Note: the PDK is modified. The flow below ran on ASAP7 with modified .lib files, in which the cells' delays, pin capacitances and power were randomly rescaled. The results are therefore not those of the original ASAP7. The other PDK files (.lef, .gds, wire RC) are unchanged.

$ cat config.mk
export PLATFORM = asap7
export DESIGN_NAME = regbank_responder
export DESIGN_NICKNAME = d
export VERILOG_FILES = /design/src/rtl/rb_pkg.sv /design/src/rtl/rb_hs_port.sv /design/src/rtl/regbank_responder.sv
export SDC_FILE = /design/constraint.sdc
export NUM_CORES = 1
export LEC_CHECK = 0
export BC_NLDM_LIB_FILES = /design/modified/asap7sc7p5t_AO_RVT_FF_nldm_211120.lib /design/modified/asap7sc7p5t_INVBUF_RVT_FF_nldm_220122.lib /design/modified/asap7sc7p5t_OA_RVT_FF_nldm_211120.lib /design/modified/asap7sc7p5t_SIMPLE_RVT_FF_nldm_211120.lib /design/modified/asap7sc7p5t_SEQ_RVT_FF_nldm_220123.lib
export BUFFER_PORTS_ARGS = -buffer_cell BUFx2_ASAP7_75t_R
export CORE_MARGIN = 3
export CORE_UTILIZATION = 40
export CORNER = BC
export DETAILED_ROUTE_END_ITERATION = 10
export HOLD_SLACK_MARGIN = 12.0
export SLEW_MARGIN = 20
export SYNTH_ARGS = -nofsm -noshare
export SYNTH_HDL_FRONTEND = slang
export SYNTH_HIERARCHICAL = 1
export SYNTH_MINIMUM_KEEP_SIZE = 0
export SYNTH_SLANG_ARGS = --single-unit
$ cat constraint.sdc
# times in ps, capacitances in fF
create_clock -name clk -period 240 [get_ports clk]
set_input_delay 72 -clock clk [delete_from_list [all_inputs] [get_ports clk]]
set_output_delay 72 -clock clk [all_outputs]
set_load 0.5 [all_outputs]
$ cat src/rtl/rb_pkg.sv
// Shared constants and handshake port state encoding for the register-bank responder.
package rb_pkg;
  localparam int          NREGS    = 16;
  localparam int          REG_PC   = 15;
  localparam logic [31:0] CPSR_RST = 32'h0000_00D3;

  typedef logic [1:0] hs_state_t;
  localparam hs_state_t HS_IDLE     = 2'd0;
  localparam hs_state_t HS_ACK      = 2'd1;
  localparam hs_state_t HS_WAIT_LOW = 2'd2;
endpackage

$ cat src/rtl/rb_hs_port.sv
// Generic 4-phase return-to-zero responder; fire pulses for the edge a transaction is captured.
module rb_hs_port
  import rb_pkg::*;
(
  input  logic clk,
  input  logic reset,
  input  logic trigger,
  output logic ready,
  output logic fire
);
  hs_state_t state;
  // Low for the first edge after reset exit, so a trigger left high across reset is not served.
  logic      armed;

  assign fire  = reset && armed && (state == HS_IDLE) && trigger;
  assign ready = (state == HS_ACK);

  always_ff @(posedge clk) begin
    if (!reset) begin
      state <= HS_IDLE;
      armed <= 1'b0;
    end else begin
      armed <= 1'b1;
      case (state)
        HS_IDLE:     if (trigger) state <= armed ? HS_ACK : HS_WAIT_LOW;
        HS_ACK:      if (!trigger) state <= HS_IDLE;
        HS_WAIT_LOW: if (!trigger) state <= HS_IDLE;
        default:     state <= HS_IDLE;
      endcase
    end
  end
endmodule

$ cat src/rtl/regbank_responder.sv
// Clocked 16x32 register bank with independent 4-phase read/write ports, r15/pc and cpsr.
// Optional same-edge write-to-read bypass enabled by defining RB_BYPASS_EN.
module regbank_responder
  import rb_pkg::*;
#(
  parameter int          NREGS    = rb_pkg::NREGS,
  parameter logic [31:0] CPSR_RST = rb_pkg::CPSR_RST
) (
  input  logic        clk,
  input  logic        reset,
  input  logic        triggerInr,
  input  logic [31:0] addrr,
  output logic        readyOut,
  output logic [31:0] dataOut,
  input  logic        triggerInw,
  input  logic [31:0] addrw,
  input  logic [31:0] dataIn,
  output logic        readyOutW,
  input  logic [31:0] pcIn,
  input  logic        pcWe,
  output logic [31:0] pcOut,
  input  logic [31:0] cpsrIn,
  input  logic        cpsrWe,
  output logic [31:0] cpsrOut
);
  localparam int             AW     = $clog2(NREGS);
  localparam logic [AW-1:0]  PC_IDX = AW'(REG_PC);

  logic [31:0]   regs [NREGS];
  logic [31:0]   cpsr;
  logic [31:0]   rd_val;
  logic [AW-1:0] ridx, widx;
  logic          rd_fire, wr_fire, pc_load;
  logic          unused_addr;

  assign ridx        = addrr[AW-1:0];
  assign widx        = addrw[AW-1:0];
  assign unused_addr = ^{addrr[31:AW], addrw[31:AW]};

  rb_hs_port u_rd (.clk(clk), .reset(reset), .trigger(triggerInr), .ready(readyOut),  .fire(rd_fire));
  rb_hs_port u_wr (.clk(clk), .reset(reset), .trigger(triggerInw), .ready(readyOutW), .fire(wr_fire));

  // Write port wins r15; the pc load is simply dropped that cycle.
  assign pc_load = pcWe && !(wr_fire && widx == PC_IDX);

  always_comb begin
    rd_val = regs[ridx];
`ifdef RB_BYPASS_EN
    if (wr_fire && widx == ridx)         rd_val = dataIn;
    else if (pc_load && ridx == PC_IDX)  rd_val = pcIn;
`endif
  end

  always_ff @(posedge clk) begin
    if (!reset) begin
      for (int i = 0; i < NREGS; i++) regs[i] <= '0;
      cpsr    <= CPSR_RST;
      dataOut <= '0;
    end else begin
      if (wr_fire) regs[widx]   <= dataIn;
      if (pc_load) regs[PC_IDX] <= pcIn;
      if (cpsrWe)  cpsr         <= cpsrIn;
      if (rd_fire) dataOut      <= rd_val;
    end
  end

  assign pcOut   = regs[PC_IDX];
  assign cpsrOut = cpsr;
endmodule

$ cat asap7_excerpts/config.mk
# Some lines of asap7/config.mk
# The design's config.mk overrides what is set with ?=.
export DONT_USE_CELLS          = *x1p*_ASAP7* *xp*_ASAP7*
export DONT_USE_CELLS          += SDF* ICG*
export IO_PLACER_H             ?= M4
export IO_PLACER_V             ?= M5
export MIN_ROUTING_LAYER       ?= M2
export MIN_CLK_ROUTING_LAYER   ?= M4
export MAX_ROUTING_LAYER       ?= M7
$ cat asap7_excerpts/tech.lef
# Some lines of asap7/lef/asap7_tech_1x_201209.lef
LAYER M1
  TYPE ROUTING ;
  DIRECTION VERTICAL ;
  PITCH 0.036 ;
  WIDTH 0.018 ;
END M1
LAYER M2
  TYPE ROUTING ;
  DIRECTION HORIZONTAL ;
  WIDTH 0.018 ;
  PITCH 0.045 0.036 ;
END M2
LAYER M3
  TYPE ROUTING ;
  DIRECTION VERTICAL ;
  PITCH 0.036 ;
  WIDTH 0.018 ;
END M3
LAYER M4
  TYPE ROUTING ;
  DIRECTION HORIZONTAL ;
  PITCH 0.048 ;
  WIDTH 0.024 ;
END M4
LAYER M5
  TYPE ROUTING ;
  DIRECTION VERTICAL ;
  PITCH 0.048 ;
  WIDTH 0.024 ;
END M5
LAYER M6
  TYPE ROUTING ;
  DIRECTION HORIZONTAL ;
  PITCH 0.064 ;
  WIDTH 0.032 ;
END M6
LAYER M7
  TYPE ROUTING ;
  DIRECTION VERTICAL ;
  PITCH 0.064 ;
  WIDTH 0.032 ;
  TYPE ROUTING ;
  DIRECTION VERTICAL ;
END M7
# Some lines of asap7/lef/asap7sc7p5t_28_R_1x_220121a.lef
SITE asap7sc7p5t
  CLASS CORE ;
  SIZE 0.054 BY 0.270 ;
END asap7sc7p5t
$ cat asap7_excerpts/setRC.tcl
# Some lines of asap7/setRC.tcl
# Resistance in kohm and capacitance in fF, per um of wire. Final timing uses extracted values instead.
set_layer_rc -layer M2 -resistance 4.62311E-02 -capacitance 1.84542E-01
set_layer_rc -layer M3 -resistance 3.63251E-02 -capacitance 1.53955E-01
set_layer_rc -layer M4 -resistance 2.03083E-02 -capacitance 1.89434E-01
set_layer_rc -layer M5 -resistance 1.93005E-02 -capacitance 1.71593E-01
set_layer_rc -layer M6 -resistance 1.18619E-02 -capacitance 1.76146E-01
set_layer_rc -layer M7 -resistance 1.25311E-02 -capacitance 1.47030E-01
set_wire_rc -signal -resistance 3.23151E-02 -capacitance 1.73323E-01
set_wire_rc -clock -resistance 5.13971E-02 -capacitance 1.44549E-01
$ cat asap7_excerpts/modified/cells.lib
/* Modified .lib (not the original ASAP7 values) */
/* An excerpt, not the whole library; the values are the modified ones that the flow read. It holds,
   for a selection of cell families, the type with the most instances after synthesis of the first
   run. It also covers part of the worst setup path after layout of the first run. Delay tables are
   given for some arcs of that path, cut to the rows and columns near its slews and loads. Where
   several tables fit an arc's edges, the slowest sets its delay; tables that set no delay on this
   path are left out. The other tables are samples, cut to their first index points. All files have
   the units and conditions of the first. Everything else is left out. */
/* /design/modified/asap7sc7p5t_AO_RVT_FF_nldm_211120.lib (modified) */
library (asap7sc7p5t_AO_RVT_FF_nldm_211120) {
  delay_model : table_lookup;
  capacitive_load_unit (1,ff);
  leakage_power_unit : "1pW";
  time_unit : "1ps";
  voltage_unit : "1V";
  input_threshold_pct_fall : 50;
  input_threshold_pct_rise : 50;
  nom_voltage : 0.77;
  output_threshold_pct_fall : 50;
  output_threshold_pct_rise : 50;
  slew_lower_threshold_pct_fall : 10;
  slew_lower_threshold_pct_rise : 10;
  slew_upper_threshold_pct_fall : 90;
  slew_upper_threshold_pct_rise : 90;
  lu_table_template (delay_template_7x7_x1) {
    variable_1 : input_net_transition;
    variable_2 : total_output_net_capacitance;
  }
  power_lut_template (power_template_7x7_x1) {
    variable_1 : input_transition_time;
    variable_2 : total_output_net_capacitance;
  }
  cell (AO21x1_ASAP7_75t_R) {
    area : 0.08748;
    leakage_power () {
      value : 62.3315;
    }
    pin (Y) {
      direction : output;
      function : "(A1 * A2) + (B)";
      timing () {
        related_pin : "B";
        timing_sense : positive_unate;
        timing_type : combinational;
        when : "(!A1 * A2)";
        cell_fall (delay_template_7x7_x1) {
          index_1 ("5, 10");
          index_2 ("0.72, 1.44");
          values ( \
            "11.5391, 13.2201", \
            "12.3975, 14.0798" \
          );
        }
      }
      internal_power () {
        related_pin : "B";
        when : "(!A1 * !A2)";
        rise_power (power_template_7x7_x1) {
          index_1 ("5, 10, 20");
          index_2 ("0.72, 1.44, 2.88");
          values ( \
            "0.104633, 0.109555, 0.113824", \
            "0.0996089, 0.103659, 0.108078", \
            "0.0966672, 0.100339, 0.105005" \
          );
        }
      }
    }
    pin (A1) {
      direction : input;
      capacitance : 0.582808;
    }
    pin (A2) {
      direction : input;
      capacitance : 0.596123;
    }
    pin (B) {
      direction : input;
      capacitance : 0.596395;
    }
  }
}
/* /design/modified/asap7sc7p5t_INVBUF_RVT_FF_nldm_220122.lib (modified) */
library (asap7sc7p5t_INVBUF_RVT_FF_nldm_211120) {
  lu_table_template (delay_template_7x7_x1) {
    variable_1 : input_net_transition;
    variable_2 : total_output_net_capacitance;
  }
  cell (BUFx2_ASAP7_75t_R) {
    area : 0.0729;
    leakage_power () {
      value : 78.2807;
    }
    pin (Y) {
      direction : output;
      function : "A";
    }
    pin (A) {
      direction : input;
      capacitance : 0.461634;
    }
  }
  cell (BUFx3_ASAP7_75t_R) {
    area : 0.08748;
    pin (Y) {
      direction : output;
      function : "A";
      timing () {
        related_pin : "A";
        timing_sense : positive_unate;
        timing_type : combinational;
        cell_rise (delay_template_7x7_x1) {
          index_1 ("10, 20");
          index_2 ("2.88, 5.76");
          values ( \
            "11.3788, 13.6016", \
            "13.4712, 15.7037" \
          );
        }
      }
    }
    pin (A) {
      direction : input;
      capacitance : 0.55481;
    }
  }
  cell (BUFx5_ASAP7_75t_R) {
    area : 0.11664;
    pin (Y) {
      direction : output;
      function : "A";
      timing () {
        related_pin : "A";
        timing_sense : positive_unate;
        timing_type : combinational;
        cell_rise (delay_template_7x7_x1) {
          index_1 ("5, 10");
          index_2 ("5.76, 11.52");
          values ( \
            "13.495, 16.3148", \
            "14.6343, 17.4553" \
          );
        }
      }
    }
    pin (A) {
      direction : input;
      capacitance : 0.55488;
    }
  }
  cell (INVx1_ASAP7_75t_R) {
    area : 0.04374;
    leakage_power () {
      value : 18.5912;
    }
    pin (Y) {
      direction : output;
      function : "!A";
      timing () {
        related_pin : "A";
        timing_sense : negative_unate;
        timing_type : combinational;
        cell_rise (delay_template_7x7_x1) {
          index_1 ("5, 10, 20");
          index_2 ("0.72, 1.44, 2.88");
          values ( \
            "3.34624, 4.6186, 7.11009", \
            "4.2985, 5.70207, 8.18233", \
            "5.64612, 7.51049, 10.4483" \
          );
        }
      }
    }
    pin (A) {
      direction : input;
      capacitance : 0.581159;
    }
  }
}
/* /design/modified/asap7sc7p5t_OA_RVT_FF_nldm_211120.lib (modified) */
library (asap7sc7p5t_OA_RVT_FF_nldm_211120) {
  lu_table_template (delay_template_7x7_x1) {
    variable_1 : input_net_transition;
    variable_2 : total_output_net_capacitance;
  }
  cell (OA211x2_ASAP7_75t_R) {
    area : 0.11664;
    leakage_power () {
      value : 83.5012;
    }
    pin (Y) {
      direction : output;
      function : "(A1 * B * C) + (A2 * B * C)";
      timing () {
        related_pin : "A1";
        timing_sense : positive_unate;
        timing_type : combinational;
        cell_rise (delay_template_7x7_x1) {
          index_1 ("5, 10, 20");
          index_2 ("1.44, 2.88");
          values ( \
            "14.9064, 17.1275", \
            "15.9996, 18.147", \
            "18.1043, 20.3038" \
          );
        }
      }
    }
    pin (A1) {
      direction : input;
      capacitance : 0.551989;
    }
    pin (A2) {
      direction : input;
      capacitance : 0.581827;
    }
    pin (B) {
      direction : input;
      capacitance : 0.445757;
    }
    pin (C) {
      direction : input;
      capacitance : 0.456206;
    }
  }
}
/* /design/modified/asap7sc7p5t_SIMPLE_RVT_FF_nldm_211120.lib (modified) */
library (asap7sc7p5t_SIMPLE_RVT_FF_nldm_250407) {
  lu_table_template (delay_template_7x7) {
    variable_1 : input_net_transition;
    variable_2 : total_output_net_capacitance;
  }
  power_lut_template (power_template_7x7) {
    variable_1 : input_transition_time;
    variable_2 : total_output_net_capacitance;
  }
  cell (AND3x1_ASAP7_75t_R) {
    area : 0.08748;
    cell_leakage_power : 66.4168;
    leakage_power () {
      value : 66.4168;
    }
    pin (Y) {
      direction : output;
      function : "(A * B * C)";
      timing () {
        related_pin : "C";
        timing_sense : positive_unate;
        timing_type : combinational;
        cell_rise (delay_template_7x7) {
          index_1 ("10, 20, 40");
          index_2 ("0.72, 1.44");
          values ( \
            "14.4212, 16.5275", \
            "15.3921, 17.5054", \
            "16.7911, 18.9634" \
          );
        }
      }
      internal_power () {
        related_pin : "C";
        rise_power (power_template_7x7) {
          index_1 ("5, 10");
          index_2 ("0.72, 1.44, 2.88");
          values ( \
            "0.478005, 0.490986, 0.50665", \
            "0.46391, 0.476751, 0.492464" \
          );
        }
      }
    }
    pin (A) {
      direction : input;
      capacitance : 0.489991;
    }
    pin (B) {
      direction : input;
      capacitance : 0.459335;
    }
    pin (C) {
      direction : input;
      capacitance : 0.484063;
    }
  }
  cell (AND3x2_ASAP7_75t_R) {
    area : 0.10206;
    pin (Y) {
      direction : output;
      function : "(A * B * C)";
      timing () {
        related_pin : "C";
        timing_sense : positive_unate;
        timing_type : combinational;
        cell_rise (delay_template_7x7) {
          index_1 ("10, 20, 40");
          index_2 ("1.44, 2.88");
          values ( \
            "17.4608, 19.832", \
            "18.4956, 20.868", \
            "20.1256, 22.5438" \
          );
        }
      }
    }
    pin (A) {
      direction : input;
      capacitance : 0.490594;
    }
    pin (B) {
      direction : input;
      capacitance : 0.459251;
    }
    pin (C) {
      direction : input;
      capacitance : 0.484139;
    }
  }
  cell (NAND2x1_ASAP7_75t_R) {
    area : 0.08748;
    cell_leakage_power : 67.9112;
    leakage_power () {
      value : 67.9112;
    }
    pin (Y) {
      direction : output;
      function : "(!A) + (!B)";
      timing () {
        related_pin : "B";
        timing_sense : negative_unate;
        timing_type : combinational;
        cell_fall (delay_template_7x7) {
          index_1 ("20, 40, 80");
          index_2 ("5.76, 11.52, 23.04");
          values ( \
            "13.5832, 21.4949, 37.2569", \
            "17.2506, 25.7014, 41.4782", \
            "21.9221, 32.9304, 49.9472" \
          );
        }
      }
    }
    pin (A) {
      direction : input;
      capacitance : 0.992662;
    }
    pin (B) {
      direction : input;
      capacitance : 0.994106;
    }
  }
  cell (NOR2x1_ASAP7_75t_R) {
    area : 0.08748;
    cell_leakage_power : 32.5698;
    leakage_power () {
      value : 32.5698;
    }
    pin (Y) {
      direction : output;
      function : "(!A * !B)";
      timing () {
        related_pin : "A";
        timing_sense : negative_unate;
        timing_type : combinational;
        cell_rise (delay_template_7x7) {
          index_1 ("5, 10, 20");
          index_2 ("0.72, 1.44");
          values ( \
            "6.38392, 8.16131", \
            "7.53061, 9.36473", \
            "9.00791, 11.1947" \
          );
        }
      }
    }
    pin (A) {
      direction : input;
      capacitance : 1.1657;
    }
    pin (B) {
      direction : input;
      capacitance : 1.18148;
    }
  }
  cell (OR4x1_ASAP7_75t_R) {
    area : 0.10206;
    cell_leakage_power : 48.486;
    leakage_power () {
      value : 48.486;
    }
    pin (Y) {
      direction : output;
      function : "(A) + (B) + (C) + (D)";
      timing () {
        related_pin : "A";
        timing_sense : positive_unate;
        timing_type : combinational;
        cell_rise (delay_template_7x7) {
          index_1 ("5, 10, 20");
          index_2 ("0.72, 1.44, 2.88");
          values ( \
            "9.26357, 11.1763, 14.7633", \
            "10.5872, 12.5022, 16.0997", \
            "12.4117, 14.3649, 17.9931" \
          );
        }
      }
    }
    pin (A) {
      direction : input;
      capacitance : 0.545252;
    }
    pin (B) {
      direction : input;
      capacitance : 0.509325;
    }
    pin (C) {
      direction : input;
      capacitance : 0.508237;
    }
    pin (D) {
      direction : input;
      capacitance : 0.523268;
    }
  }
}
/* /design/modified/asap7sc7p5t_SEQ_RVT_FF_nldm_220123.lib (modified) */
library (asap7sc7p5t_SEQ_RVT_FF_nldm_220123) {
  lu_table_template (delay_template_7x7) {
    variable_1 : input_net_transition;
    variable_2 : total_output_net_capacitance;
  }
  power_lut_template (passive_power_template_7x1) {
    variable_1 : input_transition_time;
  }
  cell (DFFHQNx1_ASAP7_75t_R) {
    area : 0.2916;
    leakage_power () {
      value : 134.121;
    }
    pin (QN) {
      direction : output;
      function : "IQN";
      timing () {
        related_pin : "CLK";
        timing_sense : non_unate;
        timing_type : rising_edge;
        cell_rise (delay_template_7x7) {
          index_1 ("5, 10");
          index_2 ("0.72, 1.44");
          values ( \
            "18.2276, 20.0265", \
            "19.077, 20.8544" \
          );
        }
      }
    }
    pin (CLK) {
      direction : input;
      capacitance : 0.469809;
      internal_power () {
        when : "(!D * !QN)";
        fall_power (passive_power_template_7x1) {
          index_1 ("5, 10, 20");
          values ( \
            "0.94162, 0.934019, 0.927255" \
          );
        }
      }
    }
    pin (D) {
      direction : input;
      capacitance : 0.559215;
    }
    ff (IQN,IQNN) {
      clocked_on : "CLK";
      next_state : "!D";
    }
  }
}
The following results are with the modified .lib, not the original.
Use of the excerpt's cells after synthesis of the first run
{ "synth_cell_usage": {"columns": ["cell", "count", "total_area_um2"], "rows": [
  ["INVx1", 622, 27.206],
  ["DFFHQNx1", 582, 169.711],
  ["AO21x1", 582, 50.913],
  ["AND3x1", 487, 42.603],
  ["NAND2x1", 301, 26.331],
  ["OA211x2", 283, 33.009],
  ["BUFx2", 283, 20.631],
  ["OR4x1", 65, 6.634],
  ["NOR2x1", 37, 3.237],
  ["BUFx3", 35, 3.062],
  ["AND3x2", 2, 0.204],
  ["other types (13)", 113, 13.282],
  ["total", 3392, 396.824]
]} }

Slew, load and delay along the final worst setup path of the first run
Extracted parasitics: loads include the wires, and delays are computed at the effective capacitance, not at the whole load.
{ "layout_launch": {"path_type": "input-to-reg", "port_arrival_ps": 72.0} }
{ "layout_arcs": {"columns": ["cell", "pins", "edges", "input_wire_delay_ps", "in_slew_ps", "fanout", "load_fF", "cell_delay_ps"], "rows": [
  ["BUFx5", "A->Y", "rise->rise", 0.1, 0.2, 5, 6.65, 12.2],
  ["AND3x1", "C->Y", "rise->rise", 0.7, 10.8, 2, 1.36, 16.3],
  ["AND3x2", "C->Y", "rise->rise", 0.1, 10.3, 2, 2.56, 19.0],
  ["BUFx3", "A->Y", "rise->rise", 1.0, 11.9, 7, 3.69, 12.3],
  ["AND4x1", "D->Y", "rise->rise", 0.3, 8.6, 8, 7.41, 33.6],
  ["NAND2x1", "B->Y", "rise->fall", 1.8, 42.3, 8, 7.13, 19.0],
  ["BUFx3", "A->Y", "fall->fall", 0.3, 29.1, 12, 8.41, 18.2],
  ["AND3x1", "C->Y", "fall->fall", 3.5, 18.6, 1, 0.64, 12.4],
  ["AO21x1", "B->Y", "fall->fall", 0.0, 5.9, 1, 0.60, 11.4]
]} }
{ "layout_path_end": {"t_arrival_ps": 234.3, "required_time_ps": 286.0, "setup_slack_ps": 51.7} }

The following results are with the modified .lib, not the original.
==> metrics.cfg, run 1 <==
[sta]
max_freq_mhz=5311
rsz0062_at_grt=no
finalMaxSlewViolations=0
slew_headroom_pct=31.80
fin_crit_ps=188.3
fin_worst_skew_ps=5.418
finalSetupTns_ps=0
final-setup-viol-count=0
hold_viol=0
setup_slack_ps=51.72
fin_crit_sh_pct=78.45
worstMarginPinSlew_ps=218.2

[die]
dieHeight_um=37.50
die-area_um2=1406
core_area_um2=975.8
initial_core_util_pct=40.66
rows=115
ios=264
die-width_um=37.50

[route]
wl_m4_um=909
vias=29060
viasPerCell=7.756
route.detailed.drc=0
ant_nets=0
wirelength_m2_um=4301
drt_iter0_drc=959
routed_wl_um=10350
wl_m3_um=4734
wl_per_cell_um=2.761
dr.pass1.iters=4

[clock_tree]
hold_buffers=0
cts_made_buffers=35
root_buffer=BUFx8
cts_sinks=582
h-tree-depth=2
cts_resized=0
post-cts-setup-buffer-count=0
worst_skew_pair.late_latency_ps=53
cts_buffer_depth=3
cts_tree=done
clk_pin_slew_ps=9

[synth]
yosysWarnings=34
syn_nets=3558
ys_seq_area_share_pct=42.77
synth_top_cell_area_share_pct=42.77
postSynthAreaPerCell_um2=0.1170
async_flop_share_pct=0
yosys.cell_count.top_type=INVx1
netlist_top_cells_count=622 x INVx1, 582 x AO21x1, 582 x DFFHQNx1, 487 x AND3x1, 301 x NAND2x1
synth_area_um2=396.8
synth.distinct_cells=24
ys.flop_type=DFFHQNx1
netlist_instances=3392
synth_top_area_cell=DFFHQNx1
ys_ff_latch=582
synth_area_leaders=DFFHQNx1 43%, AO21x1 13%, AND3x1 11%

[setup_path]
crit_slowest_cell=AND4x1
crit_buf_inv=3
critPathRequiredTime_ps=286
path_class=in -> reg
startpoint_type=primary input
end_kind=register
startpoint=reset
cp_max_fo=12
regToRegStartpoint=u_wr/state[0]
worstPathArrival_ps=234
cp_cell_sequence=BUFx5 > AND3x1 > AND3x2 > BUFx3 > AND4x1 > NAND2x1 > BUFx3 > AND3x1 > AO21x1
critPathMaxStageDelay_ps=34
crit_family=simple AND/OR/NAND/NOR gates

[place]
dp_hpwl_um=6753
place_area_um2=409.4
portBuffers=207
place.gp.congestion=0.5545
dp_slack_ps=4.667
dp.cells=3685

[power_and_ir_drop]
power_density_nw_per_um2=19090
vdd_drop_max_uv=7024
p_leak_nw=258.3
finalPower_w=0.008091

[final_layout]
fillers=4938
final_cell_area_um2=423.8
diodes=0
multi_input_area_um2=174.3
regArea_um2=169.7
syn_to_final_growth_pct=6.786
drive_gt1_share_pct=21.45
layoutNonFillerInstCount=3747
final_nets=3600

[worst_hold_path]
hold_class=reg -> reg
hp-start=regs[15][28]

[global_routing]
grt_usage_pct=8.423
grt_pass1_vias=24940
overflow=0
grt_max_degree=108
grt_first_pass_wirelength_um=14950

[flow_run]
maxCapViolations=0

[run_status]
status=finished, final reports clean

[cell usage in the layout, fill, tap and decap left out]
cell / Yosys / final
AND3x2: 2 / 2
INVx2: 1 / 1
OR4x1: 65 / 65
AND3x1: 487 / 487
AND5x1: 3 / 3
BUFx5: 0 / 1
BUFx8: 0 / 6
BUFx4f: 4 / 7
OA211x2: 283 / 283
OR2x2: 6 / 6
AO21x1: 582 / 582
OA21x2: 36 / 36
NOR2x2: 1 / 1
BUFx16f: 0 / 34
AOI22x1: 31 / 31
NAND2x1: 301 / 301
AO32x1: 1 / 1
OR3x1: 3 / 3
DFFHQNx1: 582 / 582
BUFx6f: 4 / 58
INVx3: 0 / 4
AND4x1: 3 / 3
CKINVDCx8: 0 / 1
NOR2x1: 37 / 37
INVx1: 622 / 622
BUFx2: 283 / 205
BUFx3: 35 / 69
BUFx4: 0 / 11
AND2x2: 17 / 17
[logic make-up after synthesis]
logic type / Yosys count / share of synthesized area [%]
compound gates: 933 / 23.24
buf+inv: 952 / 13.30
flops: 582 / 42.77
simple gates: 925 / 20.69
[per-stage QoR]
step                      util [%]  hold WS, ps
after floorplan                  -        20.61
after global placement       41.96        21.23
after detailed placement     41.96        21.35
after CTS                    43.42        21.48
after global routing         43.42        21.84
final                        43.42        21.44
[layer usage]
| metal | global-route usage (%) | vias to the layer above | share of wire (%) |
|---|---|---|---|
| M1 | - | 11220 | - |
| M7 | 0 | - | 0.0097 |
| M4 | 1.806 | 220 | 8.8 |
| M2 | 20.74 | 16110 | 42 |
| M6 | 0 | 2 | 0 |
| M3 | 16.19 | 1510 | 46 |
| M5 | 2.220 | 2 | 3.8 |
[layout make-up]
class	instances	share of cell area, %
multi-input cells	1858	41.14
clock inverters	5	0.1445
inverters	623	6.434
well taps	288	1.982
repair buffers	334	7.016
flip-flops and latches	582	40.05
clock buffers	57	3.238
[worst register-to-register path, stage by stage (launching register included)]
cell	delay, ps
DFFHQNx1	20
AND3x1	16
AND3x2	19
BUFx3	13
AND4x1	34
NAND2x1	21
BUFx3	19
AND3x1	16
AO21x1	11
[registers in the layout, summed over array words and instances, names as in the netlist]
register	count
cpsrOut	32
dataOut	32
regs	512
u_rd/armed	1
u_rd/state	2
u_wr/armed	1
u_wr/state	2
[where the power goes]
group	internal [W]	total [W]	switching, W
registers	0.00482	0.00486	0.0000349
clock network	0.00140	0.00262	0.00122
logic	0.000259	0.000615	0.000356
total	0.00648	0.00809	0.00161
[final timing paths]
kind                  end  slack [ps]  cells past startpoint
min          regs[15][28]          21                      1
max reg2reg   regs[10][6]          67                      8
min reg2reg  regs[15][28]          21                      1
max           regs[10][6]          52                      9
Note: power is estimated with default switching activity, not from simulation.
==> run 2, diff against run 1 <==
--- a/config.mk
+++ b/config.mk
@@ -5,6 +5,7 @@
 export SDC_FILE = /design/constraint.sdc
 export NUM_CORES = 1
 export LEC_CHECK = 0
+export ABC_AREA = 1
 export BC_NLDM_LIB_FILES = /design/modified/asap7sc7p5t_AO_RVT_FF_nldm_211120.lib /design/modified/asap7sc7p5t_INVBUF_RVT_FF_nldm_220122.lib /design/modified/asap7sc7p5t_OA_RVT_FF_nldm_211120.lib /design/modified/asap7sc7p5t_SIMPLE_RVT_FF_nldm_211120.lib /design/modified/asap7sc7p5t_SEQ_RVT_FF_nldm_220123.lib
 export BUFFER_PORTS_ARGS = -buffer_cell BUFx2_ASAP7_75t_R
 export CORE_MARGIN = 3
==> constraint.sdc (replaced) <==
# times in ps, capacitances in fF
create_clock -name clk -period 185 [get_ports clk]
set_input_delay 55.5 -clock clk [delete_from_list [all_inputs] [get_ports clk]]
set_output_delay 55.5 -clock clk [all_outputs]
set_load 0.5 [all_outputs]
The following results are with the modified .lib, not the original.
==> run 2 against run 1 <==
  * Clock skew increased by 2.2 ps
  * First-iteration DRC count is 69% lower
  * Critical endpoint is now readyOut
  * Flip-flop and latch count unchanged
  * Design area up 11%
  * Die area increased by 5.5%
  * Register-to-register slack lost 33 ps
  * Largest cell class unchanged
==> metrics.cfg, run 2 <==
[run_status]
status=finished, final reports clean

[synth]
async_flop_share_pct=0  ; unchanged
syn_nets=3125  ; -12%
netlist_instances=2959  ; -13%
ys.flop_type=DFFHQNx1
yosysWarnings=34  ; unchanged
postSynthAreaPerCell_um2=0.1429  ; +22%
netlist_top_cells_count=582 x DFFHQNx1, 521 x NAND2x1, 480 x OAI22x1, 350 x INVx1, 322 x AOI21x1
synth_area_um2=422.9  ; +6.6%
ys_ff_latch=582  ; unchanged
yosys.cell_count.top_type=DFFHQNx1
ys_seq_area_share_pct=40.13  ; -2.6 points
synth_top_cell_area_share_pct=40.13  ; -2.6 points
synth_top_area_cell=DFFHQNx1
synth_area_leaders=DFFHQNx1 40%, OAI22x1 17%, NAND2x1 11%
synth.distinct_cells=24  ; unchanged

[die]
core_area_um2=1043  ; +6.9%
die-width_um=38.51  ; +2.7%
die-area_um2=1483  ; +5.5%
dieHeight_um=38.51  ; +2.7%
initial_core_util_pct=40.55  ; -0.11 points
ios=264  ; unchanged
rows=119  ; +3.5%

[setup_path]
startpoint_type=register
crit_slowest_cell=DFFHQNx1
critPathMaxStageDelay_ps=24  ; -9 ps
critPathRequiredTime_ps=130  ; -157 ps
path_class=reg -> out
end_kind=output port
cp_cell_sequence=INVx1 > NAND2x1 > INVx1 > BUFx2
cp_max_fo=2  ; -10
worstPathArrival_ps=106  ; -128 ps
crit_top_cell=INVx1

[clock_tree]
cts_tree=done
cts_buffer_depth=3  ; unchanged
worst_skew_pair.late_latency_ps=55  ; +2 ps
cts_resized=0  ; unchanged
clk_pin_slew_ps=11  ; +2 ps
h-tree-depth=2  ; unchanged
root_buffer=BUFx8
cts_sinks=582  ; unchanged
cts_made_buffers=37  ; +5.7%

[sta]
hold_viol=0  ; unchanged
slew_headroom_pct=69.09  ; +37 points
fin_worst_skew_ps=7.659  ; +2.242 ps
fin_crit_ps=161.4
worstMarginPinSlew_ps=98.91  ; -119.3 ps
fin_crit_sh_pct=87.22
rsz0062_at_grt=no
max_freq_mhz=6198
finalMaxSlewViolations=0  ; unchanged
final-setup-viol-count=0  ; unchanged
holdWs_ps=17.58  ; -3.861 ps

[final_layout]
diodes=0  ; unchanged
layoutNonFillerInstCount=3577  ; -4.5%
mostFrequentLayoutCells=582 x DFFHQNx1, 521 x NAND2x1, 480 x OAI22x1
fillers=4897  ; -0.83%
syn_to_final_growth_pct=11.15
regMostFlops=regs
final_nets=3416  ; -5.1%
largest_register_ff_count=512  ; unchanged
drive_gt1_share_pct=21.10  ; -0.35 points
final_common_cell=DFFHQNx1

[global_routing]
grt_usage_pct=8.023  ; -0.40 points
grt_first_pass_wirelength_um=15150  ; +1.3%
grt_pass1_vias=25330  ; +1.6%
grt_max_degree=37  ; -66%
overflow=0  ; unchanged

[place]
place.gp.congestion=0.5709  ; +3.0%
dp_hpwl_um=7675  ; +14%
dp.cells=3465  ; -6.0%
portBuffers=207  ; unchanged

[power_and_ir_drop]
p_leak_nw=240.9  ; -6.8%
power_density_nw_per_um2=24100  ; +26%
finalPower_w=0.01133  ; +40%
vdd_drop_max_uv=14280  ; +100%

[route]
dr.pass1.iters=4  ; unchanged
wirelength_m2_um=4231  ; -1.6%
routed_wl_um=10150  ; -1.9%
drt_iter0_drc=299  ; -69%
vias=27550  ; -5.2%
wl_per_cell_um=2.836  ; +2.7%
wl_m3_um=4674  ; -1.3%
route.detailed.drc=0  ; unchanged
wl_m4_um=1100  ; +21%
ant_nets=0  ; unchanged
viasPerCell=7.701  ; -0.71%

[flow_run]
maxCapViolations=0  ; unchanged

[worst_hold_path]
hold_class=in -> reg

-- run 2: changes by cell type after synthesis, moves of 272 or more --
cell	previous run	this run
OAI22x1	0	480
INVx1	622	350
OA211x2	283	0
AOI21x1	0	322
AO21x1	582	43
AND3x1	487	3
-- run 2: timing repair --
action	CTS	global route
setup buffers	0	0
hold endpoints to repair	41	0
hold buffers	44	0
-- run 2: cell type report --
cell class | instances | area, µm² | area share (%)
inverter | 360 | 15.97 | 3.397
timing repair buffer | 518 | 49.83 | 10.60
clock inverter | 9 | 1.837 | 0.3909
sequential | 582 | 169.7 | 36.11
clock buffer | 59 | 14.83 | 3.155
multi-input combinational | 1751 | 209.2 | 44.50
tap | 298 | 8.690 | 1.849
-- run 2: cells by family (layout without fill, tap and decap cells) --
group	count (synthesis)	count (layout)	synth area share (%)
AND/OR/NAND/NOR	723	723	18.28
AO/OA/AOI/OAI	1028	1028	31.18
flip-flops	582	582	40.13
buffers and inverters	626	946	10.41
-- run 2: final timing paths --
| kind | start | to | slack [ps] | cells after the start |
|---|---|---|---|---|
| setup / recovery | u_rd/state[0] | readyOut | 24 | 4 |
| hold / removal | pcIn[1] | regs[15][1] | 18 | 5 |
| setup reg to reg | u_wr/state[0] | regs[3][24] | 33 | 10 |
| hold reg to reg | regs[13][23] | regs[13][23] | 19 | 1 |
-- run 2: worst max-delay path: cells and delay by family, from the launching register on --
family	cells	cell delay, ps
buffers and inverters	3	19
and+or+nand+nor	1	7
DFF	1	24
-- run 2: metal layers --
metal / vias up / global-route usage, % / part of all wire, %
M3: 1269 / 15.52 / 46
M7: - / 0 / 0
M2: 15630 / 19.57 / 42
M4: 113 / 3.008 / 11
M6: 0 / 0 / 0
M5: 0 / 0.8779 / 1.4
M1: 10530 / - / -
-- run 2: power breakdown --
group	total (W)	switching [W]	internal, W	leakage [nW]
sequential	0.00631	0.0000495	0.00626	85.0
combinational	0.00138	0.000895	0.000481	142
clock	0.00364	0.00166	0.00199	13.6
-- run 2: through the flow --
| step | util [%] | setup TNS (ps) | cell area, µm² | setup slack [ps] |
|---|---|---|---|---|
| 3_5_place_dp | 43.17 | -0.2086 | 450.1 | -0.1503 |
| 5_1_grt | 45.07 | 0 | 470.0 | 15.93 |
| 4_1_cts | 45.07 | 0 | 470.0 | 14.81 |
| 6_report | 45.07 | 0 | 470.0 | 23.65 |
| 3_3_place_gp | 43.17 | 0 | 450.1 | 0.3020 |
| 2_1_floorplan | - | 0 | 422.9 | 29.04 |
==> run 3, diff against run 2 <==
--- a/config.mk
+++ b/config.mk
@@ -7,7 +7,7 @@
 export LEC_CHECK = 0
 export ABC_AREA = 1
 export BC_NLDM_LIB_FILES = /design/modified/asap7sc7p5t_AO_RVT_FF_nldm_211120.lib /design/modified/asap7sc7p5t_INVBUF_RVT_FF_nldm_220122.lib /design/modified/asap7sc7p5t_OA_RVT_FF_nldm_211120.lib /design/modified/asap7sc7p5t_SIMPLE_RVT_FF_nldm_211120.lib /design/modified/asap7sc7p5t_SEQ_RVT_FF_nldm_220123.lib
-export BUFFER_PORTS_ARGS = -buffer_cell BUFx2_ASAP7_75t_R
+export BUFFER_PORTS_ARGS = -buffer_cell BUFx4_ASAP7_75t_R
 export CORE_MARGIN = 3
 export CORE_UTILIZATION = 40
 export CORNER = BC
==> constraint.sdc (replaced) <==
# times in ps, capacitances in fF
create_clock -name clk -period 185 [get_ports clk]
set_input_delay 55.5 -clock clk [delete_from_list [all_inputs] [get_ports clk]]
set_output_delay 55.5 -clock clk [all_outputs]
set_load 5 [all_outputs]
The following results are with the modified .lib, not the original.
==> run 3 against run 2 <==
  * First-iteration DRC count increased by 36%
  * Power increased by 0.67%
  * Utilization increased by 0.084 points
  * Clock skew decreased by 1.5 ps
  * Die area unchanged
  * Flip-flop and latch count unchanged
  * Sequential power about the same
  * Non-clock buffer count decreased by 56
  * Critical path type unchanged
  * Critical endpoint unchanged
  * Largest power group unchanged
  * Highest routed layer unchanged
==> metrics.cfg, run 3 (synthesis gave the netlist of run 2 again) <==
[run_status]
status=finished, final reports clean

[final_layout]
final_common_cell=DFFHQNx1
fillers=4830  ; -1.4%
mostFrequentLayoutCells=582 x DFFHQNx1, 521 x NAND2x1, 480 x OAI22x1
layoutNonFillerInstCount=3521  ; -1.6%
regMostFlops=regs
multi_input_area_um2=209.2  ; unchanged
final_nets=3361  ; -1.6%
syn_to_final_growth_pct=11.36
drive_gt1_share_pct=19.73  ; -1.4 points
regArea_um2=169.7  ; unchanged
largest_register_ff_count=512  ; unchanged
diodes=0  ; unchanged

[route]
drt_iter0_drc=406  ; +36%
viasPerCell=7.725  ; +0.31%
dr.pass1.iters=4  ; unchanged
ant_nets=0  ; unchanged
vias=27200  ; -1.3%
routed_wl_um=10100  ; -0.45%
wl_per_cell_um=2.868  ; +1.1%
route.detailed.drc=0  ; unchanged

[setup_path]
crit_family=buffers and inverters
critPathRequiredTime_ps=130  ; about the same
crit_top_cell=INVx1
critPathMaxStageDelay_ps=24  ; about the same
crit_buf_inv=3  ; unchanged
cp_cell_sequence=INVx1 > NAND2x1 > INVx1 > BUFx4
startpoint_type=register
crit_slowest_cell=DFFHQNx1
end_kind=output port
path_class=reg -> out
cp_max_fo=2  ; unchanged
worstPathArrival_ps=111  ; +5 ps

[clock_tree]
cts_resized=0  ; unchanged
cts_buffer_depth=3  ; unchanged
h-tree-depth=2  ; unchanged
clk_pin_slew_ps=11  ; about the same
cts_tree=done
hold_buffers=1  ; -98%
worst_skew_pair.late_latency_ps=56  ; about the same
root_buffer=BUFx8
cts_sinks=582  ; unchanged
cts_made_buffers=38  ; +2.7%
post-cts-setup-buffer-count=0  ; unchanged

[power_and_ir_drop]
switchingPower_w=0.002732  ; +5.1%
power_density_nw_per_um2=24220  ; +0.48%
combinationalPowerShare_pct=13.1  ; +1.0 points
p_leak_nw=242.5  ; +0.67%
vdd_drop_max_uv=16320  ; +14%
p_clk_share_pct=31.6  ; -0.6 points
seq_power_share_pct=55.3  ; -0.4 points
finalPower_w=0.01141  ; +0.67%
p_int_w=0.008673  ; -0.65%
p_sw_share_pct=23.96  ; +1.0 points

[die]
initial_core_util_pct=40.55  ; unchanged
die-area_um2=1483  ; unchanged
ios=264  ; unchanged
dieHeight_um=38.51  ; unchanged
die-width_um=38.51  ; unchanged
rows=119  ; unchanged
core_area_um2=1043  ; unchanged

[sta]
rsz0062_at_grt=no
max_freq_mhz=6011  ; -3.0%
fin_worst_skew_ps=6.208  ; -1.451 ps
hold_viol=0  ; unchanged
finalSetupTns_ps=0  ; unchanged
finalMaxSlewViolations=0  ; unchanged
fin_crit_ps=166.4  ; +5.010 ps
worstMarginPinSlew_ps=101.6  ; +2.685 ps
setup_slack_ps=18.64  ; -5.010 ps
final-setup-viol-count=0  ; unchanged
fin_crit_sh_pct=89.93  ; +2.7 points
holdWs_ps=18.29  ; +0.7103 ps
slew_headroom_pct=68.25  ; -0.84 points

[place]
portBuffers=207  ; unchanged
place.gp.congestion=0.5652  ; -1.0%
dp_hpwl_um=7590  ; -1.1%
dp_slack_ps=-5.287  ; -5.137 ps
dp.cells=3452  ; -0.38%

[global_routing]
m4_usage_pct=3.036  ; +0.028 points
overflow=0  ; unchanged
grt_pass1_vias=24780  ; -2.2%
grt_max_degree=36  ; -2.7%
grt_first_pass_wirelength_um=15010  ; -0.91%
grt_usage_pct=7.978  ; -0.044 points
top_usage_layer=M2
grtUsagem2_pct=19.53  ; -0.040 points
use_m3_pct=15.15  ; -0.38 points

[worst_hold_path]
hold_class=in -> reg

[flow_run]
maxCapViolations=0  ; unchanged

[run 3: changes by cell type in the layout (fill, tap and decap cells not counted), sizes merged]
cell  change
BUF      -67
INV      +11
[run 3: worst paths after layout]
kind	endpoint	slack [ps]	from	cells after the start
setup / recovery	readyOut	19	u_rd/state[0]	4
hold / removal	regs[15][8]	18	dataIn[8]	2
setup reg to reg	regs[0][19]	34	u_wr/state[1]	10
hold reg to reg	regs[9][24]	19	regs[9][24]	1
[run 3: power groups by stage]
stage | clock (W) | combinational (W) | sequential (W)
CTS | 0.00365 | 0.00150 | 0.00632
detailed placement | 0 | 0.00150 | 0.00647
floorplan | 0 | 0.00114 | 0.00646
global route | 0.00379 | 0.00156 | 0.00630
global placement | 0 | 0.00149 | 0.00647
finish | 0.00360 | 0.00149 | 0.00631
[run 3: final cells by class]
cell class	instances	area share, %
repair buffers	462	10.82
flip-flops and latches	582	36.04
clock buffers	48	2.889
clock inverters	20	0.5976
well taps	298	1.845
multi-input cells	1751	44.42
inverters	360	3.390
[run 3: per-layer routing]
layer / vias to the layer above / wire, µm / share of wire, %
M7: - / 0 / 0
M6: 0 / 0 / 0
M5: 0 / 173 / 1.7
M4: 130 / 1041 / 10
M3: 1251 / 4588 / 45
M2: 15400 / 4296 / 43
M1: 10420 / - / -
[run 3: per-stage QoR]
| step | cell area (µm²) | util, % |
|---|---|---|
| 2_1_floorplan | 422.9 | - |
| 3_3_place_gp | 454.4 | 43.58 |
| 3_5_place_dp | 454.4 | 43.58 |
| 4_1_cts | 470.9 | 45.16 |
| 5_1_grt | 470.9 | 45.16 |
| 6_report | 470.9 | 45.16 |
